===== src/rtl/time_of_day_pkg.sv =====
// rtl/time_of_day_pkg.sv - shared BCD widths, constants and validity helper for time_of_day_counter
//
// Purpose: common types and constants for the time-of-day counter slice.
//   BCD_DIGIT_W / BCD_PAIR_W : width of one BCD digit / a {tens,units} pair
//   BCD_ZERO                 : cleared pair value
//   HOUR_MAX_DEF / MINSEC_MAX_DEF : default wrap points for a 24 h clock
//   bcd_pair_valid()         : true when both nibbles are decimal digits and the
//                              pair's value does not exceed the given maximum

package time_of_day_pkg;

  localparam int BCD_DIGIT_W = 4;
  localparam int BCD_PAIR_W  = 2 * BCD_DIGIT_W;

  localparam logic [BCD_PAIR_W-1:0]  BCD_ZERO      = 8'h00;
  localparam logic [BCD_DIGIT_W-1:0] BCD_DIGIT_MAX = 4'd9;

  localparam int HOUR_MAX_DEF   = 23;
  localparam int MINSEC_MAX_DEF = 59;

  typedef logic [BCD_PAIR_W-1:0] bcd_pair_t;

  typedef struct packed {
    bcd_pair_t hh;
    bcd_pair_t mm;
    bcd_pair_t ss;
  } tod_t;

  function automatic logic bcd_pair_valid(input bcd_pair_t pair, input int max_val);
    int tens;
    int units;
    tens  = int'(pair[BCD_PAIR_W-1:BCD_DIGIT_W]);
    units = int'(pair[BCD_DIGIT_W-1:0]);
    return (pair[BCD_PAIR_W-1:BCD_DIGIT_W] <= BCD_DIGIT_MAX) &&
           (pair[BCD_DIGIT_W-1:0] <= BCD_DIGIT_MAX) &&
           ((tens * 10 + units) <= max_val);
  endfunction

endpackage


===== src/rtl/bcd_mod_counter.sv =====
// rtl/bcd_mod_counter.sv - two-digit BCD modulo-(MAX+1) counter stage with carry
//
// Purpose: one {tens,units} BCD field of the clock (seconds, minutes or hours).
//   Counts 00..MAX in BCD, wraps to 00 and raises carry in the same cycle as
//   the increment so the next stage can advance in that same clock edge.
// Parameters:
//   MAX        last value before wrap (decimal, e.g. 59 or 23)
// Ports:
//   clk        system clock
//   rst_n      asynchronous active-low reset, clears value and wrap_tick
//   inc        advance by one this cycle
//   load       replace value with load_val this cycle (overrides inc)
//   load_val   BCD pair to load; the caller guarantees it is in range
//   value      registered current BCD pair
//   carry      combinational: this cycle's inc wraps MAX->00 (chains to next stage)
//   wrap_tick  registered one-cycle strobe aligned with the wrapped value
//   value_nxt  (ALARM_EN only) value that will be registered at the next edge

module bcd_mod_counter
  import time_of_day_pkg::*;
#(
  parameter int MAX = MINSEC_MAX_DEF
) (
  input  logic                  clk,
  input  logic                  rst_n,
  input  logic                  inc,
  input  logic                  load,
  input  logic [BCD_PAIR_W-1:0] load_val,
`ifdef ALARM_EN
  output logic [BCD_PAIR_W-1:0] value_nxt,
`endif
  output logic [BCD_PAIR_W-1:0] value,
  output logic                  carry,
  output logic                  wrap_tick
);

  localparam logic [BCD_DIGIT_W-1:0] MAX_TENS  = BCD_DIGIT_W'(MAX / 10);
  localparam logic [BCD_DIGIT_W-1:0] MAX_UNITS = BCD_DIGIT_W'(MAX % 10);
  localparam logic [BCD_PAIR_W-1:0]  MAX_BCD   = {MAX_TENS, MAX_UNITS};

  logic [BCD_DIGIT_W-1:0] tens;
  logic [BCD_DIGIT_W-1:0] units;
  logic                   at_max;
  logic [BCD_PAIR_W-1:0]  next_val;

  assign tens   = value[BCD_PAIR_W-1:BCD_DIGIT_W];
  assign units  = value[BCD_DIGIT_W-1:0];
  assign at_max = (value == MAX_BCD);

  // A load in the same cycle suppresses the wrap so no strobe leaks out.
  assign carry = inc & ~load & at_max;

  always_comb begin
    next_val = value;
    if (load) begin
      next_val = load_val;
    end else if (inc) begin
      if (at_max) begin
        next_val = BCD_ZERO;
      end else if (units == BCD_DIGIT_MAX) begin
        next_val = {tens + 4'd1, 4'd0};
      end else begin
        next_val = {tens, units + 4'd1};
      end
    end
  end

`ifdef ALARM_EN
  assign value_nxt = next_val;
`endif

  always_ff @(posedge clk or negedge rst_n) begin
    if (!rst_n) begin
      value     <= BCD_ZERO;
      wrap_tick <= 1'b0;
    end else begin
      value     <= next_val;
      wrap_tick <= carry;
    end
  end

endmodule


===== src/rtl/time_of_day_counter.sv =====
// rtl/time_of_day_counter.sv - 24 h BCD HH:MM:SS wall clock driven by a 1 Hz tick
//
// Purpose: counts sec_pulse ticks into packed BCD hours/minutes/seconds with
//   synchronous load, pause (run_en) and one-cycle rollover strobes.
//   Optional alarm compare is built when the ALARM_EN macro is defined.
// Parameters:
//   HOUR_MAX    last hour before wrap to 00 (23 => 24 h clock)
//   MINSEC_MAX  last minute/second before wrap
// Ports:
//   clk, rst_n             system clock, asynchronous active-low reset
//   sec_pulse              one-cycle tick; every high cycle is one second
//   run_en                 1 = count ticks, 0 = ignore them
//   load, load_hh/mm/ss    one-cycle time load request and BCD values
//   hh_bcd, mm_bcd, ss_bcd registered current time
//   min_tick, hour_tick, day_tick  one-cycle rollover strobes
//   load_err               one-cycle strobe: rejected load / alarm set
//   alarm_set, alarm_arm, alarm_hit  (ALARM_EN only) alarm capture, arm level,
//                          one-cycle hit when time becomes alarm_hh:alarm_mm:00

module time_of_day_counter
  import time_of_day_pkg::*;
#(
  parameter int HOUR_MAX   = HOUR_MAX_DEF,
  parameter int MINSEC_MAX = MINSEC_MAX_DEF
) (
  input  logic                  clk,
  input  logic                  rst_n,
  input  logic                  sec_pulse,
  input  logic                  run_en,
  input  logic                  load,
  input  logic [BCD_PAIR_W-1:0] load_hh,
  input  logic [BCD_PAIR_W-1:0] load_mm,
  input  logic [BCD_PAIR_W-1:0] load_ss,
`ifdef ALARM_EN
  input  logic                  alarm_set,
  input  logic                  alarm_arm,
  output logic                  alarm_hit,
`endif
  output logic [BCD_PAIR_W-1:0] hh_bcd,
  output logic [BCD_PAIR_W-1:0] mm_bcd,
  output logic [BCD_PAIR_W-1:0] ss_bcd,
  output logic                  min_tick,
  output logic                  hour_tick,
  output logic                  day_tick,
  output logic                  load_err
);

  logic time_valid;
  logic load_ok;
  logic advance;
  logic err_req;
  logic ss_carry;
  logic mm_carry;
  logic hh_carry;

  assign time_valid = bcd_pair_valid(load_hh, HOUR_MAX) &&
                      bcd_pair_valid(load_mm, MINSEC_MAX) &&
                      bcd_pair_valid(load_ss, MINSEC_MAX);

  // Any load request, valid or not, swallows a coincident tick.
  assign load_ok = load & time_valid;
  assign advance = sec_pulse & run_en & ~load;

`ifdef ALARM_EN
  logic [BCD_PAIR_W-1:0] hh_nxt;
  logic [BCD_PAIR_W-1:0] mm_nxt;
  logic [BCD_PAIR_W-1:0] ss_nxt;
`endif

  bcd_mod_counter #(.MAX(MINSEC_MAX)) u_ss (
    .clk       (clk),
    .rst_n     (rst_n),
    .inc       (advance),
    .load      (load_ok),
    .load_val  (load_ss),
`ifdef ALARM_EN
    .value_nxt (ss_nxt),
`endif
    .value     (ss_bcd),
    .carry     (ss_carry),
    .wrap_tick (min_tick)
  );

  bcd_mod_counter #(.MAX(MINSEC_MAX)) u_mm (
    .clk       (clk),
    .rst_n     (rst_n),
    .inc       (ss_carry),
    .load      (load_ok),
    .load_val  (load_mm),
`ifdef ALARM_EN
    .value_nxt (mm_nxt),
`endif
    .value     (mm_bcd),
    .carry     (mm_carry),
    .wrap_tick (hour_tick)
  );

  bcd_mod_counter #(.MAX(HOUR_MAX)) u_hh (
    .clk       (clk),
    .rst_n     (rst_n),
    .inc       (mm_carry),
    .load      (load_ok),
    .load_val  (load_hh),
`ifdef ALARM_EN
    .value_nxt (hh_nxt),
`endif
    .value     (hh_bcd),
    .carry     (hh_carry),
    .wrap_tick (day_tick)
  );

`ifdef ALARM_EN
  logic [BCD_PAIR_W-1:0] alarm_hh;
  logic [BCD_PAIR_W-1:0] alarm_mm;
  logic                  alarm_valid;
  logic                  alarm_match;

  assign alarm_valid = bcd_pair_valid(load_hh, HOUR_MAX) &&
                       bcd_pair_valid(load_mm, MINSEC_MAX);

  // Compare against the time about to be registered so the hit lines up
  // with the new time on the outputs.
  assign alarm_match = alarm_arm & (advance | load_ok) &
                       (hh_nxt == alarm_hh) & (mm_nxt == alarm_mm) &
                       (ss_nxt == BCD_ZERO);

  always_ff @(posedge clk or negedge rst_n) begin
    if (!rst_n) begin
      alarm_hh  <= BCD_ZERO;
      alarm_mm  <= BCD_ZERO;
      alarm_hit <= 1'b0;
    end else begin
      alarm_hit <= alarm_match;
      if (alarm_set && alarm_valid) begin
        alarm_hh <= load_hh;
        alarm_mm <= load_mm;
      end
    end
  end
`endif

  always_comb begin
    err_req = load & ~time_valid;
`ifdef ALARM_EN
    err_req = err_req | (alarm_set & ~alarm_valid);
`endif
  end

  always_ff @(posedge clk or negedge rst_n) begin
    if (!rst_n) begin
      load_err <= 1'b0;
    end else begin
      load_err <= err_req;
    end
  end

  // The hours carry has no further stage; day_tick comes from the counter's
  // own registered wrap strobe.
  logic unused_hh_carry;
  assign unused_hh_carry = hh_carry;

endmodule


===== config.mk =====
export PLATFORM = ihp-sg13g2
export DESIGN_NAME = time_of_day_counter
export DESIGN_NICKNAME = d
export VERILOG_FILES = /design/src/rtl/time_of_day_pkg.sv /design/src/rtl/bcd_mod_counter.sv /design/src/rtl/time_of_day_counter.sv
export SDC_FILE = /design/constraint.sdc
export NUM_CORES = 1
export LEC_CHECK = 0
export ABC_AREA = 1
export BUFFER_PORTS_ARGS = -buffer_cell sg13g2_buf_4
export CORE_UTILIZATION = 42
export DETAILED_ROUTE_END_ITERATION = 16
export HOLD_SLACK_MARGIN = 0.08
export SYNTH_ARGS = -nofsm -noshare
export SYNTH_HDL_FRONTEND = slang
export SYNTH_HIERARCHICAL = 1
export SYNTH_SLANG_ARGS = --single-unit

===== constraint.sdc =====
create_clock -name clk -period 2.45 [get_ports clk]
set_input_delay 0 -clock clk [delete_from_list [all_inputs] [get_ports clk]]
set_output_delay 0 -clock clk [all_outputs]
set_load 0.005 [all_outputs]

===== ihp-sg13g2_excerpts/config.mk =====
# From ihp-sg13g2/config.mk (excerpt)
# A value set with ?= is a default, which the design's own settings replace.
export DONT_USE_CELLS += \
sg13g2_lgcp_1 \
sg13g2_sighold \
sg13g2_slgcp_1 \
sg13g2_dfrbp_2
export IO_PLACER_V ?= Metal2
export IO_PLACER_H ?= Metal3
export CORE_MARGIN ?= 17.5
export PLACE_DENSITY ?= 0.65
export MIN_ROUTING_LAYER    ?= Metal2
export MAX_ROUTING_LAYER    ?= Metal5

===== ihp-sg13g2_excerpts/tech.lef =====
# From ihp-sg13g2/lef/sg13g2_tech.lef (excerpt)
LAYER Metal1
  TYPE ROUTING ;
  DIRECTION HORIZONTAL ;
  PITCH 0.42 ;
  WIDTH 0.16 ;
END Metal1
LAYER Metal2
  TYPE ROUTING ;
  DIRECTION VERTICAL ;
  PITCH 0.48 ;
  WIDTH 0.20 ;
END Metal2
LAYER Metal3
  TYPE ROUTING ;
  DIRECTION HORIZONTAL ;
  PITCH 0.42 ;
  WIDTH 0.20 ;
END Metal3
LAYER Metal4
  TYPE ROUTING ;
  DIRECTION VERTICAL ;
  PITCH 0.48 ;
  WIDTH 0.20 ;
END Metal4
LAYER Metal5
  TYPE ROUTING ;
  DIRECTION HORIZONTAL ;
  PITCH 0.42 ;
  WIDTH 0.20 ;
END Metal5
# From ihp-sg13g2/lef/sg13g2_stdcell.lef (excerpt)
SITE CoreSite
  CLASS CORE ;
  SIZE 0.48 BY 3.78 ;
END CoreSite

===== ihp-sg13g2_excerpts/setRC.tcl =====
# From ihp-sg13g2/setRC.tcl (excerpt)
# Resistance in kohm and capacitance in pF, per um of wire. Final timing uses extracted values instead.
set_layer_rc -layer Metal2 -resistance 2.53519E-03 -capacitance 1.69121E-04
set_layer_rc -layer Metal3 -resistance 1.54329E-03 -capacitance 1.82832E-04
set_layer_rc -layer Metal4 -resistance 6.31424E-04 -capacitance 1.66454E-04
set_layer_rc -layer Metal5 -resistance 6.84051E-04 -capacitance 8.57431E-05
set_wire_rc -signal -resistance 2.07259E-03 -capacitance 1.73072E-04
set_wire_rc -clock -resistance 2.48603E-03 -capacitance 1.44812E-04

===== ihp-sg13g2_excerpts/cells.lib =====
/* Excerpt of the cell library that the flow read, with its values unchanged. Cells: for some kinds
   of gate, the type with the most total area after synthesis of the first run. It also covers part
   of the worst setup path after synthesis of the first run. Delay tables are given for some arcs of
   that path. Further tables are examples, with their first few index points only. Everything else
   is left out. */
/* ihp-sg13g2/lib/sg13g2_stdcell_typ_1p20V_25C.lib */
library (sg13g2_stdcell_typ_1p20V_25C) {
  delay_model : table_lookup;
  capacitive_load_unit (1,pf);
  leakage_power_unit : "1pW";
  time_unit : "1ns";
  voltage_unit : "1V";
  nom_temperature : 25;
  nom_voltage : 1.2;
  operating_conditions (sg13g2_stdcell_typ_1p20V_25C) {
    process : 1;
    temperature : 25;
    voltage : 1.2;
  }
  power_lut_template (POWER_7x7ds1) {
    variable_1 : input_transition_time;
    variable_2 : total_output_net_capacitance;
  }
  lu_table_template (TIMING_DELAY_7x7ds1) {
    variable_1 : input_net_transition;
    variable_2 : total_output_net_capacitance;
  }
  power_lut_template (passive_POWER_7x1ds1) {
    variable_1 : input_transition_time;
  }
  cell (sg13g2_dfrbpq_1) {
    area : 48.9888;
    cell_leakage_power : 510.516;
    pin (Q) {
      direction : "output";
      function : "IQ";
      max_capacitance : 0.3;
    }
    pin (CLK) {
      direction : "input";
      capacitance : 0.00276968;
      rise_capacitance : 0.00296935;
      fall_capacitance : 0.00253673;
      internal_power () {
        rise_power (passive_POWER_7x1ds1) {
          index_1 ("0.0186, 0.0966, 0.174");
          values ( \
            "0.0110468, 0.0106605, 0.0106869" \
          );
        }
      }
    }
    pin (D) {
      direction : "input";
      capacitance : 0.00141962;
      rise_capacitance : 0.00140953;
      fall_capacitance : 0.00142972;
    }
    pin (RESET_B) {
      direction : "input";
      capacitance : 0.00508666;
      rise_capacitance : 0.00509659;
      fall_capacitance : 0.00507838;
    }
    ff (IQ,IQN) {
      clear : "RESET_B'";
      clocked_on : "CLK";
      next_state : "D";
    }
  }
  cell (sg13g2_inv_1) {
    area : 5.4432;
    cell_leakage_power : 63.0032;
    pin (Y) {
      direction : "output";
      function : "!(A)";
      max_capacitance : 0.3;
    }
    pin (A) {
      direction : "input";
      capacitance : 0.00286745;
      rise_capacitance : 0.0029192;
      fall_capacitance : 0.00281571;
    }
  }
  cell (sg13g2_nand2_1) {
    area : 7.2576;
    cell_leakage_power : 81.2456;
    pin (Y) {
      direction : "output";
      function : "!(A*B)";
      max_capacitance : 0.3;
      timing () {
        related_pin : "A";
        timing_sense : negative_unate;
        timing_type : combinational;
        cell_fall (TIMING_DELAY_7x7ds1) {
          index_1 ("0.0186, 0.0966, 0.174, 0.3294, 0.6408, 1.263, 2.5074");
          index_2 ("0.001, 0.0234, 0.039, 0.0648, 0.108, 0.18, 0.3");
          values ( \
            "0.0301493, 0.124142, 0.187883, 0.29313, 0.469409, 0.762919, 1.25192", \
            "0.0529312, 0.165599, 0.230177, 0.335584, 0.511926, 0.805905, 1.2946", \
            "0.0657727, 0.201198, 0.27019, 0.377409, 0.55381, 0.84744, 1.33675", \
            "0.083334, 0.257155, 0.338092, 0.455491, 0.636576, 0.930417, 1.41947", \
            "0.108238, 0.339725, 0.442995, 0.58445, 0.789091, 1.09727, 1.58804", \
            "0.142924, 0.458353, 0.594399, 0.778627, 1.03151, 1.38982, 1.91688", \
            "0.191579, 0.617376, 0.80621, 1.05328, 1.38733, 1.84044, 2.47157" \
          );
        }
      }
      internal_power () {
        related_pin : "B";
        rise_power (POWER_7x7ds1) {
          index_1 ("0.0186, 0.0966, 0.174");
          index_2 ("0.001, 0.0234, 0.039");
          values ( \
            "0.00191815, 0.00206323, 0.00203896", \
            "0.00176814, 0.00192937, 0.00193448", \
            "0.00188254, 0.00186873, 0.00190522" \
          );
        }
      }
    }
    pin (A) {
      direction : "input";
      capacitance : 0.00288593;
      rise_capacitance : 0.00292764;
      fall_capacitance : 0.00284422;
    }
    pin (B) {
      direction : "input";
      capacitance : 0.00297812;
      rise_capacitance : 0.00309603;
      fall_capacitance : 0.0028602;
    }
  }
  cell (sg13g2_nor2_1) {
    area : 7.2576;
    cell_leakage_power : 82.9235;
    pin (Y) {
      direction : "output";
      function : "!(A+B)";
      max_capacitance : 0.3;
      timing () {
        related_pin : "B";
        timing_sense : negative_unate;
        timing_type : combinational;
        cell_rise (TIMING_DELAY_7x7ds1) {
          index_1 ("0.0186, 0.0966, 0.174, 0.3294, 0.6408, 1.263, 2.5074");
          index_2 ("0.001, 0.0234, 0.039, 0.0648, 0.108, 0.18, 0.3");
          values ( \
            "0.0354437, 0.167884, 0.257977, 0.406183, 0.654438, 1.06774, 1.75696", \
            "0.0583183, 0.203188, 0.293381, 0.442158, 0.690831, 1.10461, 1.79402", \
            "0.0706742, 0.236449, 0.327929, 0.476635, 0.725244, 1.14, 1.82824", \
            "0.0875366, 0.294866, 0.395804, 0.54924, 0.798443, 1.21217, 1.90141", \
            "0.110238, 0.382659, 0.507416, 0.682432, 0.944948, 1.36212, 2.05097", \
            "0.139966, 0.503209, 0.664244, 0.885028, 1.19355, 1.64636, 2.34522", \
            "0.178398, 0.659607, 0.878351, 1.16965, 1.5666, 2.11326, 2.89652" \
          );
        }
      }
    }
    pin (A) {
      direction : "input";
      capacitance : 0.00304068;
      rise_capacitance : 0.00301218;
      fall_capacitance : 0.00306918;
    }
    pin (B) {
      direction : "input";
      capacitance : 0.00291906;
      rise_capacitance : 0.00299277;
      fall_capacitance : 0.00284534;
    }
  }
  cell (sg13g2_xnor2_1) {
    area : 14.5152;
    cell_leakage_power : 194.767;
    pin (Y) {
      direction : "output";
      function : "!(A^B)";
      max_capacitance : 0.3;
    }
    pin (A) {
      direction : "input";
      capacitance : 0.00562179;
      rise_capacitance : 0.00565498;
      fall_capacitance : 0.0055886;
    }
    pin (B) {
      direction : "input";
      capacitance : 0.00508831;
      rise_capacitance : 0.00510961;
      fall_capacitance : 0.00506701;
    }
  }
}

# ---- Yosys cells after proc, flatten, opt, wreduce, memory -nomap -nowiden
# Cells that the tools add are included.
dict set report totals {
  regBits 28
  inputBits 29
  out_inout_bits 28
  wordCells 79
}
dict set report classes {
  add_sub_neg 9
  multipliers 3
  order_cmp 9
  eq_ne 6
  muxes 12
  bitwise 13
  n_reduce_logical 17
}
# cell n
set op_table {}
lappend op_table {{8-bit 2-to-1 mux} 12}
lappend op_table {{8-bit by 4-bit adder with 9-bit output} 3}
lappend op_table {{4-bit by 1-bit adder with 4-bit output (second input constant)} 6}
lappend op_table {{4-bit less-or-equal comparator (second input constant)} 6}
lappend op_table {{4-bit by 3-bit multiplier with 7-bit output (second input constant)} 3}
lappend op_table {{9-bit by 6-bit less-or-equal comparator with 1-bit output (second input constant)} 2}
lappend op_table {{8-bit by 7-bit == test with 1-bit output (second input constant)} 2}
lappend op_table {{4-bit == test (second input constant)} 3}
lappend op_table {{1-bit bitwise AND} 10}
lappend op_table {{9-bit by 5-bit less-or-equal comparator with 1-bit output (second input constant)} 1}
lappend op_table {{3-bit nonzero test} 3}
lappend op_table {{8-bit by 6-bit == test with 1-bit output (second input constant)} 1}
lappend op_table {{1-bit logical AND} 8}
lappend op_table {{2-bit AND reduction} 3}
lappend op_table {{2-bit nonzero test} 3}
lappend op_table {{1-bit inverter} 3}

# ---- Logic depth before layout (Yosys ltp)
# Gate-level depths: netlist of the first run.
dict set report logic_depth {
  ltp_word 14
  mapped_depth 22
  depth_no_buf 21
}

# ---- Cells and area by module
# Netlist of the first run, hierarchy kept.
# mod n_inst cells_each area_each_um2 seq_area_each_um2
set by_module_without_submodules {}
lappend by_module_without_submodules {{bcd_mod_counter at u_mm ...} 2 83 1061.4 440.9}
lappend by_module_without_submodules {{bcd_mod_counter at u_hh} 1 82 1059.5 440.9}
lappend by_module_without_submodules {time_of_day_counter 1 79 769.3 49.0}

# ---- Worst setup path before layout of the first run
# Ideal clock, no wire load.
dict set report synth_timing {
  path_type {input to register}
  startpoint {in load_ss[6]}
  endpoint {reg u_hh.value[4]}
  setup_time_ps 118
  t_arrival_ps 1771
  t_required_ps 2332
  path_slack_ps 561
  cell_stages 21
  path_buffers 1
  cell_sequence {xnor2_1 nor2_2 nor2_1 nor2_1 nand2_1 nand2_2 nand2_2 nand2_2 nand2_2 nand2_2 nor2_2 buf_8 nor3_2 inv_1 nor3_1 inv_1 nor3_1 nand3_1 nand2_2 nand2_1 nand2_1}
}
dict set report synth_between {
  elab_chain_len 13
  word_cells_on_any_way 17
  classes_between {add/sub: 1; mul: 1; order compare: 2; mux: 1; bitwise: 6; reduce/logical: 6}
}
# item line
set synth_lines {}
lappend synth_lines {{start, declared} time_of_day_counter.sv:33} ;# input logic [BCD_PAIR_W-1:0] load_ss,
lappend synth_lines {{4-bit by 3-bit multiplier with 7-bit output} time_of_day_pkg.sv:36} ;# ((tens * 10 + units) <= max_val);
lappend synth_lines {{8-bit by 4-bit adder with 9-bit output} time_of_day_pkg.sv:36}
lappend synth_lines {{9-bit by 6-bit less-or-equal comparator with 1-bit output} time_of_day_pkg.sv:36}
lappend synth_lines {{1-bit logical AND *} time_of_day_pkg.sv:35} ;# (pair[BCD_DIGIT_W-1:0] <= BCD_DIGIT_MAX) &&
lappend synth_lines {{1-bit logical AND *} time_of_day_counter.sv:57} ;# bcd_pair_valid(load_mm, MINSEC_MAX) &&
lappend synth_lines {{1-bit bitwise AND *} time_of_day_counter.sv:61} ;# assign load_ok = load & time_valid;
lappend synth_lines {{via load_ok} time_of_day_counter.sv:49} ;# logic load_ok;
lappend synth_lines {{1-bit inverter *} bcd_mod_counter.sv:51} ;# assign carry = inc & ~load & at_max;
lappend synth_lines {{1-bit bitwise AND * (2 in series)} bcd_mod_counter.sv:51}
lappend synth_lines {{via ss_carry} time_of_day_counter.sv:52} ;# logic ss_carry;
lappend synth_lines {{1-bit bitwise AND * (2 in series)} bcd_mod_counter.sv:51}
lappend synth_lines {{via mm_carry} time_of_day_counter.sv:53} ;# logic mm_carry;
lappend synth_lines {{2-bit nonzero test (no source line) *} --}
lappend synth_lines {{2-bit AND reduction (no source line) *} --}
lappend synth_lines {{end signal, assigned} bcd_mod_counter.sv:77} ;# value <= next_val;
lappend synth_lines {{end, declared} bcd_mod_counter.sv:32} ;# output logic [BCD_PAIR_W-1:0] value,
# The timed path passes the listed nets; every way through them passes the cells marked *.
# A chain may end at the register's enable or synchronous reset.

# ---- Final worst setup path of the first run
dict set report layout_timing {
  startpoint {in load_ss[4]}
  endpoint {reg u_hh.value[4]}
}
# Same word-level chain as after synthesis.

# ---- The excerpt's cells in the synthesized netlist of the first run
# cell n total_area_um2
set synth_cells_by_type {}
lappend synth_cells_by_type {dfrbpq_1 28 1371.7}
lappend synth_cells_by_type {nand2_1 105 762.0}
lappend synth_cells_by_type {inv_1 37 201.4}
lappend synth_cells_by_type {nor2_1 24 174.2}
lappend synth_cells_by_type {xnor2_1 12 174.2}
lappend synth_cells_by_type {{types not in the excerpt (21)} 121 1268.1}
lappend synth_cells_by_type {total 327 3951.6}

# ---- Slew, load and delay along the worst setup path after synthesis of the first run
# Ideal clock, no wire load.
dict set report synth_path_start {
  path_type {input to register}
  input_arrival_ns 0.0000
}
# cell arc edges in_slew_ns load_cap_pF cell_delay_ns
set synth_path_arcs {}
lappend synth_path_arcs {xnor2_1 {A to Y} {fall to fall} 0.0000 0.0110 0.1057}
lappend synth_path_arcs {nor2_2 {B to Y} {fall to rise} 0.0836 0.0118 0.0863}
lappend synth_path_arcs {nor2_1 {B to Y} {rise to fall} 0.0757 0.0028 0.0433}
lappend synth_path_arcs {nor2_1 {B to Y} {fall to rise} 0.0277 0.0029 0.0496}
lappend synth_path_arcs {nand2_1 {A to Y} {rise to fall} 0.0453 0.0055 0.0581}
lappend synth_path_arcs {nand2_2 {A to Y} {fall to rise} 0.0479 0.0057 0.0351}
lappend synth_path_arcs {nand2_2 {A to Y} {rise to fall} 0.0274 0.0055 0.0402}
lappend synth_path_arcs {nand2_2 {A to Y} {fall to rise} 0.0309 0.0057 0.0305}
lappend synth_path_arcs {nand2_2 {A to Y} {rise to fall} 0.0308 0.0085 0.0481}
lappend synth_path_arcs {nand2_2 {A to Y} {fall to rise} 0.0398 0.0058 0.0330}
lappend synth_path_arcs {nor2_2 {B to Y} {rise to fall} 0.0274 0.0318 0.0618}
lappend synth_path_arcs {buf_8 {A to X} {fall to fall} 0.0644 0.0319 0.0958}
lappend synth_path_arcs {nor3_2 {A to Y} {fall to rise} 0.0289 0.0148 0.1348}
lappend synth_path_arcs {inv_1 {A to Y} {rise to fall} 0.1301 0.0028 0.0515}
lappend synth_path_arcs {nor3_1 {C to Y} {fall to rise} 0.0353 0.0135 0.1731}
lappend synth_path_arcs {inv_1 {A to Y} {rise to fall} 0.2058 0.0061 0.0781}
lappend synth_path_arcs {nor3_1 {A to Y} {fall to rise} 0.0570 0.0191 0.2508}
lappend synth_path_arcs {nand3_1 {C to Y} {rise to fall} 0.2724 0.0169 0.2310}
lappend synth_path_arcs {nand2_2 {A to Y} {fall to rise} 0.1787 0.0124 0.0772}
lappend synth_path_arcs {nand2_1 {B to Y} {rise to fall} 0.0631 0.0028 0.0574}
lappend synth_path_arcs {nand2_1 {A to Y} {fall to rise} 0.0381 0.0014 0.0292}
dict set report synth_path_end {
  t_arrival_ns 1.7708
  t_required_ns 2.3316
  path_slack_ns 0.5608
}

==> results.sh, run 1 <==
export IMPL_grt_busiest_layer="Metal2"
export IMPL_syn_instance_count=327
export IMPL_route_detailed_drc=0
export IMPL_synthDistinctLibCells=26
export IMPL_drt_wirelength_per_cell_um=19.68
export IMPL_tightestPinTransition_ns=0.2171
export IMPL_min_period_ns=2.088
export IMPL_rsz0062_at_grt="no"
export IMPL_vias=2248
export IMPL_p_leak_nw=272.2
export IMPL_globalplace_congestion=0.5004
export IMPL_clk_pin_slew_worst_paths_ns=0.05
export IMPL_grt_start_max_net_pins=9
export IMPL_detail_route_antenna_nets=0
export IMPL_fin_worst_skew_ns=0.005314
export IMPL_globalRoutemetal3Util=0.09925
export IMPL_firstDrtPassIters=4
export IMPL_metal4_usage=0
export IMPL_cts_path_max_buffers=2
export IMPL_synth_seq_area_share=0.3471
export IMPL_hpwl_mm=6.916
export IMPL_clock_latency_ns=0.19
export IMPL_drtIter0Drc=140
export IMPL_antenna_cells=0
export IMPL_min_path_type="in2reg"
export IMPL_dieArea_sq_um=17420
export IMPL_final_cell_mix="nand2_1, buf_4, inv_1"
export IMPL_coreArea_sq_um=9117
export IMPL_slew_viol_final=0
export IMPL_ys_seq_elements=28
export IMPL_gr_total_overflow=0
export IMPL_nets=448
export IMPL_cts_tree="done"
export IMPL_antenna_found_initial=0
export IMPL_startpoint_type="primary input"
export IMPL_fanout_violations=0
export IMPL_synth_area_sq_um=3952
export IMPL_cts_sinks=28
export IMPL_postSynthAreaPerCell_sq_um=12.08
export IMPL_boundaryPins=57
export IMPL_groute_usage_overall=0.06581
export IMPL_taps=0
export IMPL_final_common_cell="nand2_1"
export IMPL_critical_path_class="in2reg"
export IMPL_cts_setup_buffers=0
export IMPL_slew_headroom=0.9134
export IMPL_vias_per_cell=5.391
export IMPL_drive_above_1_share=0.2302
export IMPL_cts_buffers=5
export IMPL_start_util=0.4334
export IMPL_arrival_ns=2.16
export IMPL_status="finished, final reports clean"
export IMPL_port_buffers=56
export IMPL_clock_root_buffer="buf_4"
export IMPL_synthToLayoutAreaGrowth_pct=31.96
export IMPL_grt_pass1_wl_mm=13.35
export IMPL_cap_violations=0
export IMPL_tns_ns=0
export IMPL_critical_path_required_ns=2.53
export IMPL_place_ws_ns=0.3910
export IMPL_post_route_period_util=0.8521
export IMPL_powerDensity_nw_per_um2=229.1
export IMPL_h_tree_depth=2
export IMPL_die_y_um=132
export IMPL_path_max_fanout=7
export IMPL_synth_area_leaders="dfrbpq_1, nand2_1, inv_1, nand3_1, nand2_2"
export IMPL_clock_fmax_ghz=0.4790
export IMPL_metal2_usage=0.1735
export IMPL_yosysTopAreaCell="dfrbpq_1"
export IMPL_hold_violations=0
export IMPL_yosys_warnings=6
export IMPL_fin_ws_ns=0.3623
export IMPL_postRouteWirelength_mm=8.205
export IMPL_dieWidth_um=132
export IMPL_endpoint_kind="flip-flop"
export IMPL_nFillCells=548
export IMPL_setup_viol=0
export IMPL_fin_util=0.5719
export IMPL_synth_top_area_share=0.3471
export IMPL_first_global_vias=2152
export IMPL_peakVddDrop_mv=2.790
export IMPL_rows=25
export IMPL_synth_nets=356
## through the flow
| stage | instances | instance area (sq um) | power, mW | hold WS, ns |
|---|---|---|---|---|
| 2_1_floorplan | 327 | 3952 | 0.8765 | 0.09701 |
| 3_3_place_gp | 390 | 4776 | 1.016 | 0.1686 |
| 3_5_place_dp | 390 | 4776 | 1.018 | 0.1715 |
| 4_1_cts | 417 | 5207 | 1.204 | 0.08158 |
| 6_report | 417 | 5215 | 1.194 | 0.08517 |
| 5_1_grt | 417 | 5215 | 1.254 | 0.09240 |
## layer usage
layer | part of all wire | wire [um]
Metal2 | 0.55 | 4479
Metal3 | 0.43 | 3503
Metal4 | 0.027 | 223
Metal5 | 0 | 0
## area by class of cell
cell class	count	area, sq um	area share
multi-input combinational	255	2295	0.4402
timing repair buffer	88	1245	0.2387
clock buffer	5	72.58	0.01392
sequential	28	1372	0.2630
inverter	41	230.4	0.04419
## kinds of logic (layout without fill, tap and decap cells)
logic type	after synthesis	in the layout	share of synthesized area
XOR/XNOR	16	16	0.05877
flip-flops	28	28	0.3471
AO/OA/AOI/OAI	33	33	0.08169
buffers and inverters	44	134	0.07392
AND/OR/NAND/NOR	206	206	0.4385
## critical path, cell delays in order
cell           delay, ns
dlygate4sd3_1       0.36
buf_4               0.08
xnor2_1             0.12
nor2_2              0.10
nor2_1              0.05
nor2_1              0.06
nand2_1             0.07
nand2_2             0.04
nand2_2             0.05
nand2_2             0.03
nand2_2             0.05
nand2_2             0.04
nor2_2              0.06
nor3_2              0.17
inv_1               0.06
nor3_1              0.11
inv_1               0.09
nor3_2              0.20
nand3_1             0.24
nand2_2             0.09
nand2_1             0.07
nand2_1             0.03
## flip-flops by register name (all words and copies together), names as in the netlist
name,count
u_hh/value,8
u_mm/value,8
load_err,1
u_ss/wrap_tick,1
u_mm/wrap_tick,1
u_ss/value,8
u_hh/wrap_tick,1
## report_power, final
| group | switching, mW | internal, mW |
|---|---|---|
| sequential | 0.0504 | 0.693 |
| combinational | 0.123 | 0.164 |
| clock | 0.0879 | 0.0755 |
## Yosys cell counts
| cell type | number |
|---|---|
| a21o_2 | 1 |
| nor2b_1 | 8 |
| o21ai_1 | 9 |
| nand4_1 | 7 |
| dfrbpq_1 | 28 |
| xor2_1 | 4 |
| a22oi_1 | 4 |
| inv_1 | 37 |
| nor3_1 | 4 |
| nand2_2 | 16 |
| and3_1 | 1 |
| a21oi_1 | 17 |
| inv_2 | 4 |
| nand2b_1 | 5 |
| and2_1 | 1 |
| a21oi_2 | 2 |
| xnor2_1 | 12 |
| nand3b_1 | 2 |
| nor2_1 | 24 |
| buf_4 | 1 |
| nand3_1 | 22 |
| buf_8 | 2 |
| nor2_2 | 5 |
| nand2_1 | 105 |
| nor2b_2 | 2 |
| nor3_2 | 4 |
## final timing paths
kind,startpoint,to,slack [ns],cells past startpoint
setup reg to reg,u_ss/value[3]$_DFFE_PN0P_,u_hh/value[4]$_DFFE_PN0P_,0.93,10
min in group asynchronous,rst_n,u_mm/value[5]$_DFFE_PN0P_,0.38,2
hold reg to reg,u_ss/value[7]$_DFFE_PN0P_,u_ss/value[7]$_DFFE_PN0P_,0.34,2
setup / recovery,load_ss[4],u_hh/value[4]$_DFFE_PN0P_,0.36,22
max in group asynchronous,rst_n,u_ss/value[5]$_DFFE_PN0P_,1.59,4
hold / removal,load_mm[7],u_mm/value[7]$_DFFE_PN0P_,0.09,5
## what timing repair did
action,CTS,global route
setup endpoints to repair,0,5
gates resized for setup,0,1
hold buffers,22,0
endpoints found under the hold margin,24,0
Note: power is estimated with default switching activity, not from simulation.
==> run 2, diff against run 1 <==
Settings changed: RECOVER_POWER set to 100.
==> run 2 against run 1 <==
Compared with the run above: cell count unchanged; sequential share of layout area increased by 0.11 points; flip-flop and latch count is the same; critical path type unchanged; largest power group unchanged.
==> results.sh, run 2 (synthesis results as in run 1) <==
export IMPL_status="finished, final reports clean"
export IMPL_r2r_start="u_ss/value[2]$_DFFE_PN0P_"
export IMPL_power_mw=1.179
export IMPL_finish_instance_area_sq_um=5193
export IMPL_reg2reg_to="u_hh/value[4]$_DFFE_PN0P_"
export IMPL_slew_headroom=0.8892
export IMPL_h_tree_depth=2
export IMPL_drt_metal2_wl_mm=4.611
export IMPL_place_ws_ns=0.3910
export IMPL_critical_path_buf_inv_count=4
export IMPL_firstDrtPassIters=4
export IMPL_dieArea_sq_um=17420
export IMPL_clock_fmax_ghz=0.4690
export IMPL_crit_start="load_ss[4]"
export IMPL_antenna_found_initial=0
export IMPL_taps=0
export IMPL_finalNonFillerCells=417
export IMPL_reg_top3="u_hh/value x8, u_mm/value x8, u_ss/value x8"
export IMPL_drive_above_1_share=0.1487
export IMPL_clock_latency_ns=0.19
export IMPL_crit_top_cell="nand2_2"
export IMPL_rsz0062_at_grt="no"
export IMPL_vias=2214
export IMPL_path_max_fanout=7
export IMPL_tightestPinTransition_ns=0.2778
export IMPL_min_period_ns=2.132
export IMPL_cts_setup_buffers=0
export IMPL_fin_worst_skew_ns=0.005149
export IMPL_first_global_vias=2152
export IMPL_detail_route_antenna_nets=0
export IMPL_cts_sinks=28
export IMPL_p_leak_nw=268.1
export IMPL_wl_metal4_um=151
export IMPL_endpoint_kind="flip-flop"
export IMPL_slew_viol_final=0
export IMPL_postRouteWirelength_mm=8.239
export IMPL_synthToLayoutAreaGrowth_pct=31.40
export IMPL_drtIter0Drc=138
export IMPL_final_cell_mix="nand2_1, inv_1, buf_4"
export IMPL_critical_path_required_ns=2.53
export IMPL_setup_viol=0
export IMPL_die_y_um=132
export IMPL_tns_ns=0
export IMPL_crit_chain="dlygate4sd3_1 > buf_4 > xnor2_1 > nor2_2 > nor2_1 > nor2_1 > nand2_1 > nand2_2 > nand2_2 > nand2_2 > nand2_2 > nand2_2 > nor2_1 > nor3_2 > inv_1 > nor3_1 > inv_1 > nor3_2 > nand3_1 > nand2_2 > nand2_1 > nand2_1"
export IMPL_fanout_violations=0
export IMPL_critical_path_class="in2reg"
export IMPL_dieWidth_um=132
export IMPL_boundaryPins=57
export IMPL_hpwl_mm=6.916
export IMPL_antenna_cells=0
export IMPL_route_detailed_drc=0
export IMPL_fin_util=0.5696
export IMPL_startpoint_type="primary input"
export IMPL_fin_ws_ns=0.3177
export IMPL_rrSetupSlack_ns=0.93
export IMPL_cp_top_family="simple AND/OR/NAND/NOR gates"
export IMPL_peakVddDrop_mv=2.781
export IMPL_arrival_ns=2.21
export IMPL_crit_slowest_cell="dlygate4sd3_1"
export IMPL_whs_ns=0.08726
export IMPL_drt_wirelength_per_cell_um=19.76
export IMPL_r2r_cells=11
export IMPL_port_buffers=56
export IMPL_cts_tree="done"
export IMPL_wl_metal3_mm=3.476
export IMPL_slowest_delay_ns=0.36
export IMPL_start_util=0.4334
export IMPL_cap_violations=0
export IMPL_globalplace_congestion=0.5004
export IMPL_clk_pin_slew_worst_paths_ns=0.05
export IMPL_powerDensity_nw_per_um2=227.1
export IMPL_dpl_cell_count=390
export IMPL_post_route_period_util=0.8703
export IMPL_place_area_sq_um=4776
export IMPL_nets=448
export IMPL_cts_path_max_buffers=2
export IMPL_grt_pass1_wl_mm=13.35
export IMPL_grt_start_max_net_pins=9
export IMPL_hold_violations=0
export IMPL_cp_depth=22
export IMPL_min_path_type="in2reg"
export IMPL_cts_buffers=5
export IMPL_final_common_cell="nand2_1"
export IMPL_clock_root_buffer="buf_4"
export IMPL_rows=25
export IMPL_crit_path_end="u_hh/value[4]$_DFFE_PN0P_"
export IMPL_gr_total_overflow=0
export IMPL_groute_usage_overall=0.06581
export IMPL_vias_per_cell=5.309
export IMPL_coreArea_sq_um=9117
==> run 2: cell types whose count changed in the layout (fill, tap and decap cells not counted), sizes merged <==
cell and delta:
buf -28, dlygate4sd2 +28
==> run 2: timing repair <==
action	CTS	global route
endpoints found under the hold margin	24	0
endpoints found under the setup margin	0	5
hold buffers	22	0
resized for setup	0	1
==> run 2: final cells by class <==
type | count | area, sq um
timing repair buffer | 88 | 1237
multi-input combinational | 255 | 2284
sequential | 28 | 1372
clock buffer | 5 | 72.58
fill | 549 | 3925
inverter | 41 | 226.8
==> run 2: per-layer routing <==
metal | vias to the layer above | global-route usage | part of all wire
Metal2 | 945 | 0.1735 | 0.56
Metal1 | 1236 | - | -
Metal5 | - | 0 | 0
Metal4 | 0 | 0 | 0.018
Metal3 | 33 | 0.09925 | 0.42
==> run 2: worst reg2reg max path, stage delays in order (launching register included) <==
cell	delay [ns]
dfrbpq_1	0.21
inv_1	0.06
nand2_1	0.09
nor3_2	0.15
inv_1	0.06
nor3_1	0.11
inv_1	0.09
nor3_2	0.20
nand3_1	0.24
nand2_2	0.09
nand2_1	0.07
nand2_1	0.03
==> run 2: how the worst min path moves through the flow <==
| stage | cells after the start | end | start | slack (ns) |
|---|---|---|---|---|
| after floorplan | 0 | load_err$_DFF_PN0_ | rst_n | 0.1 |
| final | 5 | u_mm/value[7]$_DFFE_PN0P_ | load_mm[7] | 0.09 |
| after detailed placement | 3 | u_ss/value[0]$_DFFE_PN0P_ | load_ss[0] | 0.17 |
| after CTS | 5 | u_ss/value[6]$_DFFE_PN0P_ | load_ss[6] | 0.08 |
| after global routing | 5 | u_mm/value[7]$_DFFE_PN0P_ | load_mm[7] | 0.09 |
| after global placement | 3 | u_ss/value[0]$_DFFE_PN0P_ | load_ss[0] | 0.17 |
==> run 2: report_power, final <==
group          internal [mW]  total, mW  switching [mW]
logic                  0.154      0.278           0.123
registers              0.693      0.738          0.0445
clock network         0.0755      0.164          0.0880
==> run 3, diff against run 2 <==
Settings changed: MAX_ROUTING_LAYER set to Metal4.
==> run 3 against run 2 <==
Compared with the run above: clock power hardly changed; count of clock-buffer cells in the layout stayed put; combinational power hardly changed; routed wire length is 0.23% lower; first-iteration DRC count is 9.4% lower; worst hold slack better by 0.00068 ns; clock skew hardly changed; die area stayed put; non-clock buffer count stayed put; sequential power hardly changed; worst setup slack worse by 0.0016 ns; largest cell class unchanged.
==> results.sh, run 3 (synthesis results as in run 1) <==
export IMPL_cts_path_max_buffers=2
export IMPL_coreArea_sq_um=9117
export IMPL_first_global_vias=2170
export IMPL_synthToLayoutAreaGrowth_pct=31.40
export IMPL_peakVddDrop_mv=2.784
export IMPL_drtIter0Drc=125
export IMPL_slew_headroom=0.8875
export IMPL_clock_fmax_ghz=0.4686
export IMPL_critical_path_class="in2reg"
export IMPL_drive_above_1_share=0.1487
export IMPL_p_leak_nw=268.1
export IMPL_gr_total_overflow=0
export IMPL_port_buffers=56
export IMPL_dieWidth_um=132
export IMPL_powerDensity_nw_per_um2=226.9
export IMPL_holdPathStages=5
export IMPL_route_detailed_drc=0
export IMPL_drt_wirelength_per_cell_um=19.71
export IMPL_min_period_ns=2.134
export IMPL_dpl_cell_count=390
export IMPL_clock_latency_ns=0.19
export IMPL_fanout_violations=0
export IMPL_vias_per_cell=5.372
export IMPL_groute_usage_overall=0.09192
export IMPL_status="finished, final reports clean"
export IMPL_hpwl_mm=6.916
export IMPL_vias=2240
export IMPL_boundaryPins=57
export IMPL_hold_violations=0
export IMPL_slew_viol_final=0
export IMPL_grt_start_max_net_pins=9
export IMPL_nets=448
export IMPL_globalplace_congestion=0.6238
export IMPL_postRouteWirelength_mm=8.220
export IMPL_detail_route_antenna_nets=0
export IMPL_cap_violations=0
export IMPL_startpoint_type="primary input"
export IMPL_path_max_fanout=7
export IMPL_cts_buffers=5
export IMPL_grt_pass1_wl_mm=13.37
export IMPL_nFillCells=549
export IMPL_final_common_cell="nand2_1"
export IMPL_endpoint_kind="flip-flop"
export IMPL_final_cell_mix="nand2_1, inv_1, buf_4"
export IMPL_rsz0062_at_grt="no"
export IMPL_dieArea_sq_um=17420
export IMPL_rows=25
export IMPL_taps=0
export IMPL_die_y_um=132
export IMPL_reg_top3="u_hh/value x8, u_mm/value x8, u_ss/value x8"
export IMPL_regArea_sq_um=1372
export IMPL_r2r_cells=11
export IMPL_antenna_cells=0
export IMPL_post_route_period_util=0.8710
export IMPL_setup_viol=0
export IMPL_fin_worst_skew_ns=0.005238
export IMPL_clock_root_buffer="buf_4"
export IMPL_multiInputGateArea_sq_um=2284
export IMPL_critical_path_required_ns=2.53
export IMPL_min_path_type="in2reg"
export IMPL_start_util=0.4334
export IMPL_clk_pin_slew_worst_paths_ns=0.05
export IMPL_antenna_found_initial=0
export IMPL_firstDrtPassIters=4
export IMPL_tns_ns=0
export IMPL_tightestPinTransition_ns=0.2820
export IMPL_arrival_ns=2.21
export IMPL_cts_tree="done"
export IMPL_cts_sinks=28
export IMPL_h_tree_depth=2
export IMPL_finalNonFillerCells=417
## run 3: cell counts in the layout (fill, tap and decap cells not counted)
No cell type changed its count.
## run 3: per-layer routing
layer   track usage  wire length [um]  part of all wire  up-vias
Metal1            -                 -                 -     1235
Metal2       0.1740              4489              0.55      950
Metal3      0.09925              3495              0.43       55
Metal4            0               236             0.029        0
Metal5            -                 0                 0        -
## run 3: critical path, cell delays in order
cell and delay, ns:
dlygate4sd3_1 0.36, buf_4 0.08, xnor2_1 0.12, nor2_2 0.10
nor2_1 0.05, nor2_1 0.06, nand2_1 0.07, nand2_2 0.04
nand2_2 0.04, nand2_2 0.03, nand2_2 0.05, nand2_2 0.03
nor2_1 0.10, nor3_2 0.18, inv_1 0.06, nor3_1 0.11
inv_1 0.09, nor3_2 0.20, nand3_1 0.24, nand2_2 0.09
nand2_1 0.07, nand2_1 0.03
## run 3: power by group
part,total (mW),switching (mW),internal [mW]
Sequential,0.738,0.0447,0.693
Clock,0.163,0.0878,0.0754
Combinational,0.277,0.123,0.154
Total,1.18,0.255,0.923
## run 3: layout make-up
class / count / area share
Timing Repair Buffer: 88 / 0.2383
Inverter: 41 / 0.04368
Clock buffer: 5 / 0.01398
Sequential cell: 28 / 0.2642
Multi-Input combinational cell: 255 / 0.4399
## run 3: final timing paths
check	startpoint	endpoint	slack, ns
setup / recovery	load_ss[4]	u_hh/value[4]$_DFFE_PN0P_	0.32
hold / removal	load_mm[7]	u_mm/value[7]$_DFFE_PN0P_	0.09
setup reg to reg	u_ss/value[2]$_DFFE_PN0P_	u_hh/value[4]$_DFFE_PN0P_	0.94
hold reg to reg	u_ss/value[7]$_DFFE_PN0P_	u_ss/value[7]$_DFFE_PN0P_	0.33
max in group asynchronous	rst_n	u_ss/value[5]$_DFFE_PN0P_	1.50
min in group asynchronous	rst_n	u_mm/value[5]$_DFFE_PN0P_	0.47
## run 3: stage by stage
stage / hold WS, ns / util / setup slack (ns) / total power [mW] / instance area (sq um)
after floorplan: 0.09701 / - / 0.5608 / 0.8765 / 3952
after detailed placement: 0.1715 / 0.5238 / 0.3910 / 1.018 / 4776
after global placement: 0.1686 / 0.5238 / 0.4757 / 1.016 / 4776
final: 0.08794 / 0.5696 / 0.3160 / 1.178 / 5193
after CTS: 0.08158 / 0.5711 / 0.2047 / 1.204 / 5207
after global routing: 0.09238 / 0.5696 / 0.04945 / 1.238 / 5193
## run 3: timing repair
item	in CTS	in global routing
hold buffers	22	0
setup buffers	0	0
hold endpoints to repair	24	0
endpoints found under the setup margin	0	5
resized for setup	0	1
